==> src/rtl/id_ex_operand_stage_if.sv <==
// id_ex_operand_stage_if: decode-side inputs, forwarding sources and EX-side outputs of the ID/EX operand stage
interface id_ex_operand_stage_if #(
  parameter int DATA_W = 32,
  parameter int REG_AW = 5
);
  logic              id_valid;
  logic              stall;
  logic              flush;
  logic [REG_AW-1:0] rs_addr;
  logic [REG_AW-1:0] rt_addr;
  logic [DATA_W-1:0] rs_data;
  logic [DATA_W-1:0] rt_data;
  logic [15:0]       imm16;
  logic              ext_zero;
  logic              alu_src_in;
  logic              reg_write_in;
  logic              mem_read_in;
  logic [REG_AW-1:0] rd_in;
  logic              exmem_reg_write;
  logic [REG_AW-1:0] exmem_rd;
  logic [DATA_W-1:0] exmem_result;
  logic              memwb_reg_write;
  logic [REG_AW-1:0] memwb_rd;
  logic [DATA_W-1:0] memwb_result;
  logic              load_use_stall;
  logic              ex_valid;
  logic [DATA_W-1:0] ex_src_a;
  logic [DATA_W-1:0] ex_src_b;
  logic [DATA_W-1:0] ex_constante;
  logic              ex_alu_src;
  logic              ex_reg_write;
  logic              ex_mem_read;
  logic [REG_AW-1:0] ex_rd;
  modport master (
    output id_valid, stall, flush, rs_addr, rt_addr, rs_data, rt_data, imm16, ext_zero,
           alu_src_in, reg_write_in, mem_read_in, rd_in, exmem_reg_write, exmem_rd,
           exmem_result, memwb_reg_write, memwb_rd, memwb_result,
    input  load_use_stall, ex_valid, ex_src_a, ex_src_b, ex_constante, ex_alu_src,
           ex_reg_write, ex_mem_read, ex_rd
  );
  modport slave (
    input  id_valid, stall, flush, rs_addr, rt_addr, rs_data, rt_data, imm16, ext_zero,
           alu_src_in, reg_write_in, mem_read_in, rd_in, exmem_reg_write, exmem_rd,
           exmem_result, memwb_reg_write, memwb_rd, memwb_result,
    output load_use_stall, ex_valid, ex_src_a, ex_src_b, ex_constante, ex_alu_src,
           ex_reg_write, ex_mem_read, ex_rd
  );
endinterface

==> src/rtl/id_ex_operand_stage.sv <==
// id_ex_operand_stage: ID/EX register with immediate extension, operand forwarding and load-use bubble
module id_ex_operand_stage #(
  parameter int DATA_W = 32,
  parameter int REG_AW = 5
) (
  input logic clk,
  input logic rst_n,
  id_ex_operand_stage_if.slave bus
);
  logic              valid_q;
  logic [DATA_W-1:0] src_a_q;
  logic [DATA_W-1:0] src_b_q;
  logic [DATA_W-1:0] const_q;
  logic              alu_src_q;
  logic              reg_write_q;
  logic              mem_read_q;
  logic [REG_AW-1:0] rd_q;
  logic              a_ex, a_wb, b_ex, b_wb, lus, bubble;
  logic [DATA_W-1:0] fwd_a, fwd_b, constante;
  // forwarding select and immediate extension; register 0 never matches
  always_comb begin
    a_ex = bus.exmem_reg_write && bus.exmem_rd == bus.rs_addr && bus.rs_addr != '0;
    a_wb = bus.memwb_reg_write && bus.memwb_rd == bus.rs_addr && bus.rs_addr != '0;
    b_ex = bus.exmem_reg_write && bus.exmem_rd == bus.rt_addr && bus.rt_addr != '0;
    b_wb = bus.memwb_reg_write && bus.memwb_rd == bus.rt_addr && bus.rt_addr != '0;
    fwd_a = a_ex ? bus.exmem_result : a_wb ? bus.memwb_result : bus.rs_data;
    fwd_b = b_ex ? bus.exmem_result : b_wb ? bus.memwb_result : bus.rt_data;
    constante = bus.ext_zero ? {{(DATA_W-16){1'b0}}, bus.imm16}
                             : {{(DATA_W-16){bus.imm16[15]}}, bus.imm16};
    lus = bus.id_valid && valid_q && mem_read_q && rd_q != '0 &&
          (rd_q == bus.rs_addr || rd_q == bus.rt_addr);
    bubble = !rst_n || bus.flush || (!bus.stall && lus);
  end
  // pipeline register: clear on reset/flush/hazard, hold on stall, else capture
  always_ff @(posedge clk) begin
    if (bubble) begin
      valid_q     <= 1'b0;
      src_a_q     <= '0;
      src_b_q     <= '0;
      const_q     <= '0;
      alu_src_q   <= 1'b0;
      reg_write_q <= 1'b0;
      mem_read_q  <= 1'b0;
      rd_q        <= '0;
    end else if (!bus.stall) begin
      valid_q     <= bus.id_valid;
      src_a_q     <= fwd_a;
      src_b_q     <= fwd_b;
      const_q     <= constante;
      alu_src_q   <= bus.alu_src_in;
      reg_write_q <= bus.id_valid && bus.reg_write_in;
      mem_read_q  <= bus.id_valid && bus.mem_read_in;
      rd_q        <= bus.rd_in;
    end
  end
  assign bus.load_use_stall = lus;
  assign bus.ex_valid       = valid_q;
  assign bus.ex_src_a       = src_a_q;
  assign bus.ex_src_b       = src_b_q;
  assign bus.ex_constante   = const_q;
  assign bus.ex_alu_src     = alu_src_q;
  assign bus.ex_reg_write   = reg_write_q;
  assign bus.ex_mem_read    = mem_read_q;
  assign bus.ex_rd          = rd_q;
endmodule

==> src/flat_wrapper.sv <==
// flat-port wrapper written by rule: the top's interface ports become plain ports
module id_ex_operand_stage_flat 
#(
  parameter int DATA_W = 32,
  parameter int REG_AW = 5
)
  (clk, rst_n, bus_id_valid, bus_stall, bus_flush, bus_rs_addr, bus_rt_addr, bus_rs_data, bus_rt_data, bus_imm16, bus_ext_zero, bus_alu_src_in, bus_reg_write_in, bus_mem_read_in, bus_rd_in, bus_exmem_reg_write, bus_exmem_rd, bus_exmem_result, bus_memwb_reg_write, bus_memwb_rd, bus_memwb_result, bus_load_use_stall, bus_ex_valid, bus_ex_src_a, bus_ex_src_b, bus_ex_constante, bus_ex_alu_src, bus_ex_reg_write, bus_ex_mem_read, bus_ex_rd);
  id_ex_operand_stage_if #(.DATA_W(DATA_W), .REG_AW(REG_AW)) bus_i ();
  input logic clk;
  input logic rst_n;
  input wire logic [$bits(bus_i.id_valid)-1:0] bus_id_valid;
  input wire logic [$bits(bus_i.stall)-1:0] bus_stall;
  input wire logic [$bits(bus_i.flush)-1:0] bus_flush;
  input wire logic [$bits(bus_i.rs_addr)-1:0] bus_rs_addr;
  input wire logic [$bits(bus_i.rt_addr)-1:0] bus_rt_addr;
  input wire logic [$bits(bus_i.rs_data)-1:0] bus_rs_data;
  input wire logic [$bits(bus_i.rt_data)-1:0] bus_rt_data;
  input wire logic [$bits(bus_i.imm16)-1:0] bus_imm16;
  input wire logic [$bits(bus_i.ext_zero)-1:0] bus_ext_zero;
  input wire logic [$bits(bus_i.alu_src_in)-1:0] bus_alu_src_in;
  input wire logic [$bits(bus_i.reg_write_in)-1:0] bus_reg_write_in;
  input wire logic [$bits(bus_i.mem_read_in)-1:0] bus_mem_read_in;
  input wire logic [$bits(bus_i.rd_in)-1:0] bus_rd_in;
  input wire logic [$bits(bus_i.exmem_reg_write)-1:0] bus_exmem_reg_write;
  input wire logic [$bits(bus_i.exmem_rd)-1:0] bus_exmem_rd;
  input wire logic [$bits(bus_i.exmem_result)-1:0] bus_exmem_result;
  input wire logic [$bits(bus_i.memwb_reg_write)-1:0] bus_memwb_reg_write;
  input wire logic [$bits(bus_i.memwb_rd)-1:0] bus_memwb_rd;
  input wire logic [$bits(bus_i.memwb_result)-1:0] bus_memwb_result;
  output wire logic [$bits(bus_i.load_use_stall)-1:0] bus_load_use_stall;
  output wire logic [$bits(bus_i.ex_valid)-1:0] bus_ex_valid;
  output wire logic [$bits(bus_i.ex_src_a)-1:0] bus_ex_src_a;
  output wire logic [$bits(bus_i.ex_src_b)-1:0] bus_ex_src_b;
  output wire logic [$bits(bus_i.ex_constante)-1:0] bus_ex_constante;
  output wire logic [$bits(bus_i.ex_alu_src)-1:0] bus_ex_alu_src;
  output wire logic [$bits(bus_i.ex_reg_write)-1:0] bus_ex_reg_write;
  output wire logic [$bits(bus_i.ex_mem_read)-1:0] bus_ex_mem_read;
  output wire logic [$bits(bus_i.ex_rd)-1:0] bus_ex_rd;
  assign bus_i.id_valid = bus_id_valid;
  assign bus_i.stall = bus_stall;
  assign bus_i.flush = bus_flush;
  assign bus_i.rs_addr = bus_rs_addr;
  assign bus_i.rt_addr = bus_rt_addr;
  assign bus_i.rs_data = bus_rs_data;
  assign bus_i.rt_data = bus_rt_data;
  assign bus_i.imm16 = bus_imm16;
  assign bus_i.ext_zero = bus_ext_zero;
  assign bus_i.alu_src_in = bus_alu_src_in;
  assign bus_i.reg_write_in = bus_reg_write_in;
  assign bus_i.mem_read_in = bus_mem_read_in;
  assign bus_i.rd_in = bus_rd_in;
  assign bus_i.exmem_reg_write = bus_exmem_reg_write;
  assign bus_i.exmem_rd = bus_exmem_rd;
  assign bus_i.exmem_result = bus_exmem_result;
  assign bus_i.memwb_reg_write = bus_memwb_reg_write;
  assign bus_i.memwb_rd = bus_memwb_rd;
  assign bus_i.memwb_result = bus_memwb_result;
  assign bus_load_use_stall = bus_i.load_use_stall;
  assign bus_ex_valid = bus_i.ex_valid;
  assign bus_ex_src_a = bus_i.ex_src_a;
  assign bus_ex_src_b = bus_i.ex_src_b;
  assign bus_ex_constante = bus_i.ex_constante;
  assign bus_ex_alu_src = bus_i.ex_alu_src;
  assign bus_ex_reg_write = bus_i.ex_reg_write;
  assign bus_ex_mem_read = bus_i.ex_mem_read;
  assign bus_ex_rd = bus_i.ex_rd;
  id_ex_operand_stage #(.DATA_W(DATA_W), .REG_AW(REG_AW)) u_core (.clk(clk), .rst_n(rst_n), .bus(bus_i));
endmodule
==> config.mk <==
export PLATFORM = ihp-sg13g2
export DESIGN_NAME = id_ex_operand_stage_flat
export DESIGN_NICKNAME = d
export VERILOG_FILES = /design/src/rtl/id_ex_operand_stage_if.sv /design/src/rtl/id_ex_operand_stage.sv /design/src/flat_wrapper.sv
export SDC_FILE = /design/constraint.sdc
export NUM_CORES = 1
export LEC_CHECK = 0
export BUFFER_PORTS_ARGS = -buffer_cell sg13g2_buf_2
export CELL_PAD_IN_SITES_DETAIL_PLACEMENT = 0
export CELL_PAD_IN_SITES_GLOBAL_PLACEMENT = 1
export CORE_ASPECT_RATIO = 1.25
export CORE_MARGIN = 22
export CORE_UTILIZATION = 39
export DETAILED_ROUTE_END_ITERATION = 8
export HOLD_SLACK_MARGIN = 0.15
export PLACE_DENSITY_LB_ADDON = 0.1
export SKIP_LAST_GASP = 1
export SYNTH_ARGS = -nofsm -noshare
export SYNTH_HDL_FRONTEND = slang
export SYNTH_SLANG_ARGS = --single-unit
==> constraint.sdc <==
create_clock -name clk -period 2.9 [get_ports clk]
set_clock_uncertainty 0.2 [all_clocks]
set_input_delay 0.87 -clock clk [delete_from_list [all_inputs] [get_ports clk]]
set_output_delay 0.87 -clock clk [all_outputs]
set_load 0.005 [all_outputs]
Word level (Yosys, flattened, before mapping). Index checks and enable logic that the tools add are counted. W data, S select, Z words.

Register bits: 105. Word-level logic and storage cells: 42.

Reduce and logical (&&, ||, !) cells: 23. Equal/unequal tests: 6. Muxes and demuxes: 5.

Operator list (number): $mux W32 (5); $eq A5 B5 Y1 (6); $logic_and A1 B1 Y1 (15); $reduce_bool A5 Y1 (3); $logic_or A1 B1 Y1 (3); $logic_not A1 Y1 (2).

Depth between registers and ports, before layout. Gate-level depths: netlist (run 1).

Depth after elaboration: 6. Depth in mapped cells: 8.

Worst setup path after synthesis (run 1). No wires, ideal clock.

Path type: in2out. From: in bus_rt_addr[4]. To: out bus_load_use_stall. Arrival: 1.288 ns. Cell stages on the path: 5. Path slack: 0.542 ns. Buffers on the path: 0. Required time: 1.830 ns. Path through: xnor2_1 -> nand3_1 -> nor3_1 -> o21ai_1 -> inv_1.

Cells in the longest elaborated chain, start to end: 3.

RTL lines: start, declared (RTL line flat_wrapper.sv:15) `input wire logic [$bits(bus_i.rt_addr)-1:0] bus_rt_addr;`; $eq A5 B5 Y1 (RTL line id_ex_operand_stage.sv:31) `(rd_q == bus.rs_addr || rd_q == bus.rt_addr);`; $logic_or A1 B1 Y1 (RTL line id_ex_operand_stage.sv:31); $logic_and A1 B1 Y1 (RTL line id_ex_operand_stage.sv:30) `lus = bus.id_valid && valid_q && mem_read_q && rd_q != '0 &&`; end, declared (RTL line flat_wrapper.sv:30) `output wire logic [$bits(bus_i.load_use_stall)-1:0] bus_load_use_stall;`.

No other way between the ends.

Worst setup path after layout (run 1).
From: in bus_rt_addr[3]. To: out bus_load_use_stall.

Same word-level chain as after synthesis.

==> results of run 1 <==
[worst reg2reg max path: cells and delay by family (launching register included)]
kind | cells | stage delay [ps]
AO/OA/AOI/OAI | 2 | 550
AND/OR/NAND/NOR | 3 | 320
flip-flops | 1 | 260
buffers and inverters | 1 | 250
XOR/XNOR | 1 | 130
[cells in the mapped netlist (3+ instances only)]
library cell / number / share of area
buf_4: 4 / 0.0060
buf_1: 28 / 0.021
nand2_1: 65 / 0.048
nand2b_1: 63 / 0.059
xor2_1: 16 / 0.024
nor4_1: 5 / 0.0056
buf_8: 7 / 0.017
xnor2_1: 14 / 0.021
mux2_1: 64 / 0.12
nand4_1: 3 / 0.0033
a21oi_1: 26 / 0.024
nand3_1: 3 / 0.0028
nor2b_1: 25 / 0.023
o21ai_1: 129 / 0.12
inv_1: 4 / 0.0022
dfrbpq_1: 90 / 0.45
a22oi_1: 3 / 0.0033
buf_2: 21 / 0.020
nor2_1: 26 / 0.019
[cell families after synthesis]
family	count (synthesis)	synth area share
AOI/OAI and AO/OA	158	0.147
xor gates and xnor gates	30	0.0446
buffers and inverters	64	0.0655
DFF	90	0.452
muxes	64	0.119
other	1	0.000744
and+or+nand+nor	197	0.171
[state kept, by name, summed over array words and instances (netlist names)]
name                     cells
u_core.bus.ex_constante     17
u_core.bus.ex_rd             5
u_core.bus.ex_alu_src        1
u_core.bus.ex_mem_read       1
u_core.bus.ex_valid          1
u_core.bus.ex_reg_write      1
u_core.bus.ex_src_a         32
u_core.bus.ex_src_b         32
[final cells by class]
| type | count | area [sq um] | area share |
|---|---|---|---|
| Timing Repair Buffer | 436 | 4530 | 0.300 |
| Inverter | 4 | 21.8 | 0.00144 |
| Clock inverter | 6 | 32.7 | 0.00216 |
| Multi-Input combinational cell | 449 | 4700 | 0.311 |
| Clock buffer | 17 | 749 | 0.0496 |
| Sequential cell | 90 | 4410 | 0.292 |
| Tie cell | 90 | 653 | 0.0433 |
[path summary, 6_finish.rpt]
kind	end	slack [ps]	depth (start not counted)
max reg2reg	u_core.bus.ex_constante[2]	1070	7
max	bus_load_use_stall	240	7
min reg2reg	u_core.bus.ex_constante[2]	150	2
min	u_core.bus.ex_constante[2]	150	2
[where the power goes]
part,internal (mW),total (mW),switching (mW)
clock network,0.831,1.22,0.387
registers,1.73,1.74,0.0135
logic,0.216,0.371,0.155
total,2.78,3.33,0.555
[routing by layer]
layer | vias to the layer above | wire length (microns) | track usage
Metal5 | - | 0 | 0
Metal4 | 0 | 717 | 0.00320
Metal3 | 98 | 13100 | 0.151
Metal2 | 2472 | 16200 | 0.247
Metal1 | 2994 | - | -
==> impl_metrics.env, run 1 <==
export IMPL_path_clk_slew_ps=30
export IMPL_numPortBuffers=285
export IMPL_power_mw=3.33
export IMPL_die_w_microns=185
export IMPL_dr_pass1_iters=4
export IMPL_peakVddDrop_mv=4.09
export IMPL_die_y_microns=221
export IMPL_viasPerCell=5.10
export IMPL_drv_fanout=1
export IMPL_pwr_density_cell_nw_per_um2=221
export IMPL_dp_slack_ps=273
export IMPL_clk_path_buf_depth=2
export IMPL_yosys_warnings=1
export IMPL_cts_max_level=4
export IMPL_synth_ff_type="dfrbpq_1"
export IMPL_rows=46
export IMPL_grt_usage=0.0976
export IMPL_start_util=0.398
export IMPL_p_leak_nw=698
export IMPL_crit_path_start_kind="primary input"
export IMPL_worst_path_largest_cell_delay_ps=150
export IMPL_required_ps=1830
export IMPL_final_common_cell="buf_2"
export IMPL_n_antenna_cell=0
export IMPL_min_path_type="reg -> reg"
export IMPL_ios=286
export IMPL_final_antenna_net_count=0
export IMPL_cts_tree="done"
export IMPL_insertion_delay_ps=290
export IMPL_path_class="in -> out"
export IMPL_path_max_fanout=4
export IMPL_num_nets_final=1268
export IMPL_nWellTaps=0
export IMPL_cp_common_cell="buf_2"
export IMPL_crit_family="simple AND/OR/NAND/NOR gates"
export IMPL_slowest_stage="nor3_1"
export IMPL_final_cell_mix="buf_2 (292), o21ai_1 (129), dfrbpq_1 (90), tiehi (90), dlygate4sd3_1 (82)"
export IMPL_ys_seq_area_frac=0.452
export IMPL_hp_start="u_core.bus.ex_constante[2]"
export IMPL_drive_above_1_share=0.291
export IMPL_fin_tns_setup_ps=0
export IMPL_hold_ws_ps=153
export IMPL_worstPathArrival_ps=1590
export IMPL_fmax_mhz=376
export IMPL_fin_cells=1092
export IMPL_areaGrowthSynthToFinish_pct=54.8
export IMPL_first_iter_violations=255
export IMPL_drv_slew=0
export IMPL_outcome="finished with violations"
export IMPL_post_drt_wl_per_cell_microns=27.5
export IMPL_wl_mm=30.0
export IMPL_final_area_sq_um=15100
export IMPL_cts_sinks=90
export IMPL_hold_viol=0
export IMPL_syn_area_per_cell_sq_um=16.1
export IMPL_synth_cells=604
export IMPL_tightest_slew_ps=464
export IMPL_critPathLaunch="bus_rt_addr[3]"
export IMPL_cp_cell_sequence="buf_2, xnor2_1, nand3_1, nor3_1, o21ai_1, inv_1, buf_2"
export IMPL_violations="fanout limit"
export IMPL_worstSetupEndpointType="primary output"
export IMPL_cts_setup_buffers=0
export IMPL_ctsRootBufferMaster="buf_8"
export IMPL_antenna_found_initial=0
export IMPL_yosysUniqueCellTypes=26
export IMPL_cts_buffers=17
export IMPL_ys_ff_latch=90
export IMPL_finalSetupViolations=0
export IMPL_critPathBufInv=3
export IMPL_grt_pass1_vias=5994
export IMPL_syn_area_sq_um=9750
export IMPL_dp_cells=987
export IMPL_core_sq_um=24500
export IMPL_grt_first_pass_wirelength_mm=43.9
export IMPL_rsz0062_at_grt="no"
export IMPL_slew_headroom=0.815
export IMPL_grt_max_degree=17
export IMPL_period_share=0.918
export IMPL_drc=0
export IMPL_min_period_ps=2660
export IMPL_final_util=0.615
export IMPL_dpl_hpwl_mm=24.8
export IMPL_worst_slack_ps=238
export IMPL_maxCapViolations=0
export IMPL_die_area_sq_um=41000
export IMPL_r2r_start="u_core.bus.ex_rd[0]"
export IMPL_cts_resized=0
export IMPL_holdBufCountCts=82
export IMPL_gp_congestion=0.622
export IMPL_dpl_cell_area_sq_um=13000
export IMPL_via_count=5564
export IMPL_nFillCells=1353
export IMPL_grt_overflow=0
(Power assumes the default switching activity.)
==> inputs of run 2 (changes only) <==
==> constraint.sdc (replaced) <==
create_clock -name clk -period 2.9 [get_ports clk]
set_clock_uncertainty 0.2 [all_clocks]
set_input_delay 0.87 -clock clk [delete_from_list [all_inputs] [get_ports clk]]
set_output_delay 0.87 -clock clk [all_outputs]
set_load 0.1 [all_outputs]
==> impl_metrics.env, run 2 (synthesized netlist as in run 1, its figures left out) <==
export IMPL_fin_tns_setup_ps=0
export IMPL_gp_congestion=0.618
export IMPL_required_ps=1830
export IMPL_hold_ws_ps=157
export IMPL_dp_slack_ps=135
export IMPL_path_clk_slew_ps=30
export IMPL_grt_max_degree=17
export IMPL_cts_buffers=17
export IMPL_r2r_start="u_core.bus.ex_rd[4]"
export IMPL_path_class="in -> out"
export IMPL_num_nets_final=1268
export IMPL_pwr_density_cell_nw_per_um2=231
export IMPL_fmax_mhz=362
export IMPL_areaGrowthSynthToFinish_pct=54.8
export IMPL_p_leak_nw=700
export IMPL_critPathBufInv=3
export IMPL_peakVddDrop_mv=6.91
export IMPL_drv_fanout=1
export IMPL_rsz0062_at_grt="no"
export IMPL_final_util=0.615
export IMPL_worst_path_largest_cell_delay_ps=220
export IMPL_worstPathArrival_ps=1690
export IMPL_start_util=0.398
export IMPL_globalRoute_busiestLayer="Metal2"
export IMPL_cts_resized=0
export IMPL_first_iter_violations=236
export IMPL_n_antenna_cell=0
export IMPL_crit_path_start_kind="primary input"
export IMPL_antenna_found_initial=0
export IMPL_outcome="finished with violations"
export IMPL_insertion_delay_ps=290
export IMPL_setup_worst_path_end="bus_load_use_stall"
export IMPL_min_period_ps=2760
export IMPL_rows=46
export IMPL_final_cell_mix="buf_2 (295), o21ai_1 (129), dfrbpq_1 (90), tiehi (90), dlygate4sd3_1 (83)"
export IMPL_worst_slack_ps=137
export IMPL_critPathLaunch="bus_rt_addr[3]"
export IMPL_fin_cells=1092
export IMPL_worstSetupEndpointType="primary output"
export IMPL_dr_pass1_iters=4
export IMPL_cts_tree="done"
export IMPL_holdBufCountCts=83
export IMPL_cp_common_cell="buf_2"
export IMPL_maxCapViolations=0
export IMPL_violations="fanout limit"
export IMPL_finalSetupViolations=0
export IMPL_drv_slew=0
export IMPL_final_antenna_net_count=0
export IMPL_grt_overflow=0
export IMPL_min_path_type="reg -> reg"
export IMPL_grt_use_metal3=0.153
export IMPL_wl_mm=29.6
export IMPL_core_sq_um=24500
export IMPL_drive_above_1_share=0.291
export IMPL_numPortBuffers=285
export IMPL_grt_pass1_vias=6001
export IMPL_dp_cells=986
export IMPL_r2r_slack_ps=1080
export IMPL_crit_family="buffers and inverters"
export IMPL_die_area_sq_um=41000
export IMPL_cts_sinks=90
export IMPL_slowest_stage="buf_2"
export IMPL_grt_usage=0.0959
export IMPL_clk_path_buf_depth=2
export IMPL_ios=286
export IMPL_hold_viol=0
export IMPL_grt_util_metal4=0.00253
export IMPL_nWellTaps=0
export IMPL_cts_setup_buffers=0
export IMPL_grt_first_pass_wirelength_mm=43.5
export IMPL_period_share=0.953
export IMPL_nFillCells=1342
export IMPL_die_w_microns=185
export IMPL_final_common_cell="buf_2"
export IMPL_post_drt_wl_per_cell_microns=27.1
export IMPL_ctsRootBufferMaster="buf_8"
export IMPL_viasPerCell=5.12
export IMPL_path_max_fanout=4
export IMPL_metal2_usage=0.238
export IMPL_dpl_hpwl_mm=24.4
export IMPL_cts_max_level=4
export IMPL_drc=0
export IMPL_tightest_slew_ps=584
export IMPL_via_count=5587
export IMPL_regArea_sq_um=4410
export IMPL_reg2regPathDepth=8
export IMPL_cp_cell_sequence="buf_2, xnor2_1, nand3_1, nor3_1, o21ai_1, inv_1, buf_2"
export IMPL_die_y_microns=221
export IMPL_crit_cells=7
export IMPL_r2r_end="u_core.bus.ex_constante[14]"
export IMPL_multi_input_area_sq_um=4700
export IMPL_slew_headroom=0.767
run 2: cell count changes in the layout (fill, tap and decap cells not counted), sizes merged:
cell / before / now
buf: 371 / 370
dlygate4sd3: 82 / 83
run 2: worst min-delay path by stage:
stage / from / slack [ps] / to / depth (start not counted)
after floorplan: u_core.bus.ex_src_b[17] / 330 / u_core.bus.ex_src_b[17] / 2
final: u_core.bus.ex_constante[30] / 160 / u_core.bus.ex_constante[30] / 2
after global routing: u_core.bus.ex_constante[30] / 180 / u_core.bus.ex_constante[30] / 2
after CTS: u_core.bus.ex_constante[30] / 160 / u_core.bus.ex_constante[30] / 2
after detailed placement: u_core.bus.ex_src_b[26] / 80 / u_core.bus.ex_src_b[26] / 2
after global placement: u_core.bus.ex_src_b[26] / 70 / u_core.bus.ex_src_b[26] / 2
run 2: metrics by stage:
stage	total power [mW]	area [sq um]
floorplan	2.07	10400
global placement	2.23	13000
detailed placement	2.23	13000
CTS	3.51	15100
global route	3.60	15100
finish	3.49	15100
run 2: power by group:
group	internal (mW)	switching, mW
clock network	0.831	0.393
registers	1.73	0.0136
logic	0.219	0.302
run 2: area by class of cell:
type,count,area share
Multi-Input combinational cell,449,0.311
Timing Repair Buffer,436,0.300
Sequential cell,90,0.292
Clock buffer,17,0.0496
Tie cell,90,0.0433
Clock inverter,6,0.00216
Inverter,4,0.00144
run 2: worst reg2reg max path: cells and delay by family, from the launching register on:
family / cells / stage delay, ps
simple gates: 3 / 290
xor+xnor: 1 / 130
flops: 1 / 270
buf+inv: 2 / 310
compound gates: 2 / 500
run 2: per-layer routing:
layer,vias up,routed length [microns]
Metal1,2990,-
Metal2,2514,15600
Metal3,83,13300
Metal4,0,706
Metal5,-,0
==> inputs of run 3 (changes only) <==
--- a/config.mk
+++ b/config.mk
@@ -14,6 +14,7 @@
 export DETAILED_ROUTE_END_ITERATION = 8
 export HOLD_SLACK_MARGIN = 0.15
 export PLACE_DENSITY_LB_ADDON = 0.1
+export RECOVER_POWER = 50
 export SKIP_LAST_GASP = 1
 export SYNTH_ARGS = -nofsm -noshare
 export SYNTH_HDL_FRONTEND = slang
==> constraint.sdc (replaced) <==
create_clock -name clk -period 2.9 [get_ports clk]
set_clock_uncertainty 0.2 [all_clocks]
set_input_delay 0.87 -clock clk [delete_from_list [all_inputs] [get_ports clk]]
set_output_delay 0.87 -clock clk [all_outputs]
set_load 0.02 [all_outputs]
==> impl_metrics.env, run 3 (synthesized netlist as in run 1, its figures left out) <==
export IMPL_antenna_found_initial=0
export IMPL_post_drt_wl_per_cell_microns=27.2
export IMPL_period_share=0.935
export IMPL_rows=46
export IMPL_cts_sinks=90
export IMPL_drive_above_1_share=0.197
export IMPL_path_max_fanout=4
export IMPL_final_area_sq_um=15000
export IMPL_ctsRootBufferMaster="buf_8"
export IMPL_dp_slack_ps=235
export IMPL_pwr_density_cell_nw_per_um2=224
export IMPL_finalSetupViolations=0
export IMPL_path_clk_slew_ps=30
export IMPL_grt_overflow=0
export IMPL_dpl_cell_area_sq_um=13000
export IMPL_nFillCells=1411
export IMPL_p_leak_nw=692
export IMPL_nWellTaps=0
export IMPL_dr_pass1_iters=4
export IMPL_core_sq_um=24500
export IMPL_dp_cells=988
export IMPL_peakVddDrop_mv=4.71
export IMPL_r2r_start="u_core.bus.ex_rd[0]"
export IMPL_dpl_hpwl_mm=24.6
export IMPL_min_path_type="reg -> reg"
export IMPL_critPathLaunch="bus_rt_addr[4]"
export IMPL_insertion_delay_ps=290
export IMPL_ios=286
export IMPL_cts_buffers=17
export IMPL_start_util=0.398
export IMPL_die_y_microns=221
export IMPL_grt_max_degree=17
export IMPL_fin_cells=1094
export IMPL_crit_path_start_kind="primary input"
export IMPL_cts_tree="done"
export IMPL_outcome="finished with violations"
export IMPL_via_count=5677
export IMPL_gp_congestion=0.621
export IMPL_rsz0062_at_grt="no"
export IMPL_tightest_slew_ps=476
export IMPL_worst_slack_ps=189
export IMPL_grt_usage=0.0968
export IMPL_final_cell_mix="buf_2 (189), buf_1 (157), o21ai_1 (129)"
export IMPL_fmax_mhz=369
export IMPL_hold_viol=0
export IMPL_cts_resized=0
export IMPL_slew_headroom=0.810
export IMPL_first_iter_violations=226
export IMPL_grt_pass1_vias=6004
export IMPL_areaGrowthSynthToFinish_pct=53.5
export IMPL_drv_slew=0
export IMPL_grt_first_pass_wirelength_mm=43.8
export IMPL_required_ps=1830
export IMPL_hp_start="u_core.bus.ex_constante[30]"
export IMPL_clk_path_buf_depth=2
export IMPL_final_common_cell="buf_2"
export IMPL_cts_max_level=4
export IMPL_wl_mm=29.7
export IMPL_drc=0
export IMPL_numPortBuffers=285
export IMPL_die_area_sq_um=41000
export IMPL_min_period_ps=2710
export IMPL_die_w_microns=185
export IMPL_worstSetupEndpointType="primary output"
export IMPL_maxCapViolations=0
export IMPL_n_antenna_cell=0
export IMPL_final_antenna_net_count=0
export IMPL_fin_tns_setup_ps=0
export IMPL_violations="fanout limit"
export IMPL_drv_fanout=1
export IMPL_path_class="in -> out"
export IMPL_worstPathArrival_ps=1640
export IMPL_viasPerCell=5.19
export IMPL_num_nets_final=1270
run 3: changes by cell type in the layout (fill, tap and decap cells not counted):
cell	before	now
buf_1	53	157
buf_2	295	189
buf_4	0	2
buf_8	6	8
run 3: final cells by class:
| type | count | area [sq um] | area share |
|---|---|---|---|
| flip-flops and latches | 90 | 4410 | 0.295 |
| inverters | 4 | 21.8 | 0.00145 |
| clock buffers | 17 | 749 | 0.0501 |
| repair buffers | 438 | 4400 | 0.294 |
| clock inverters | 6 | 32.7 | 0.00218 |
| tie cells | 90 | 653 | 0.0436 |
| multi-input cells | 449 | 4700 | 0.314 |
run 3: path summary, 6_finish.rpt:
path,endpoint,slack (ps),cells after the start
worst min register to register,u_core.bus.ex_constante[30],160,2
worst min-delay path,u_core.bus.ex_constante[30],160,2
worst max-delay path,bus_load_use_stall,190,7
worst max register to register,u_core.bus.ex_src_b[10],1080,8
run 3: per-stage QoR:
step | total power, mW | hold WS [ps] | utilization
after global placement | 2.10 | 73.1 | 0.530
after floorplan | 1.94 | 122 | -
after detailed placement | 2.11 | 75.7 | 0.530
final | 3.35 | 158 | 0.610
after CTS | 3.38 | 159 | 0.617
after global routing | 3.46 | 190 | 0.610
run 3: worst max-delay path: stages:
cell and delay (ps):
buf_1 120, xnor2_1 120, nand3_1 100, nor3_1 140
o21ai_1 140, inv_1 50, buf_2 110
run 3: where the power goes:
part / total [mW] / internal (mW) / switching (mW)
sequential: 1.74 / 1.73 / 0.0122
clock: 1.22 / 0.830 / 0.386
combinational: 0.387 / 0.210 / 0.178
run 3: per-layer routing:
metal	global-route usage	wire [microns]	vias to the layer above
Metal2	0.241	15600	2588
Metal4	0.00386	828	0
Metal5	0	0	-
Metal1	-	-	2994
Metal3	0.152	13300	95
run 3: what timing repair did:
action                    in CTS  in global routing
setup buffers                  0                  0
hold buffers                  83                  0
hold endpoints to repair      83                  0
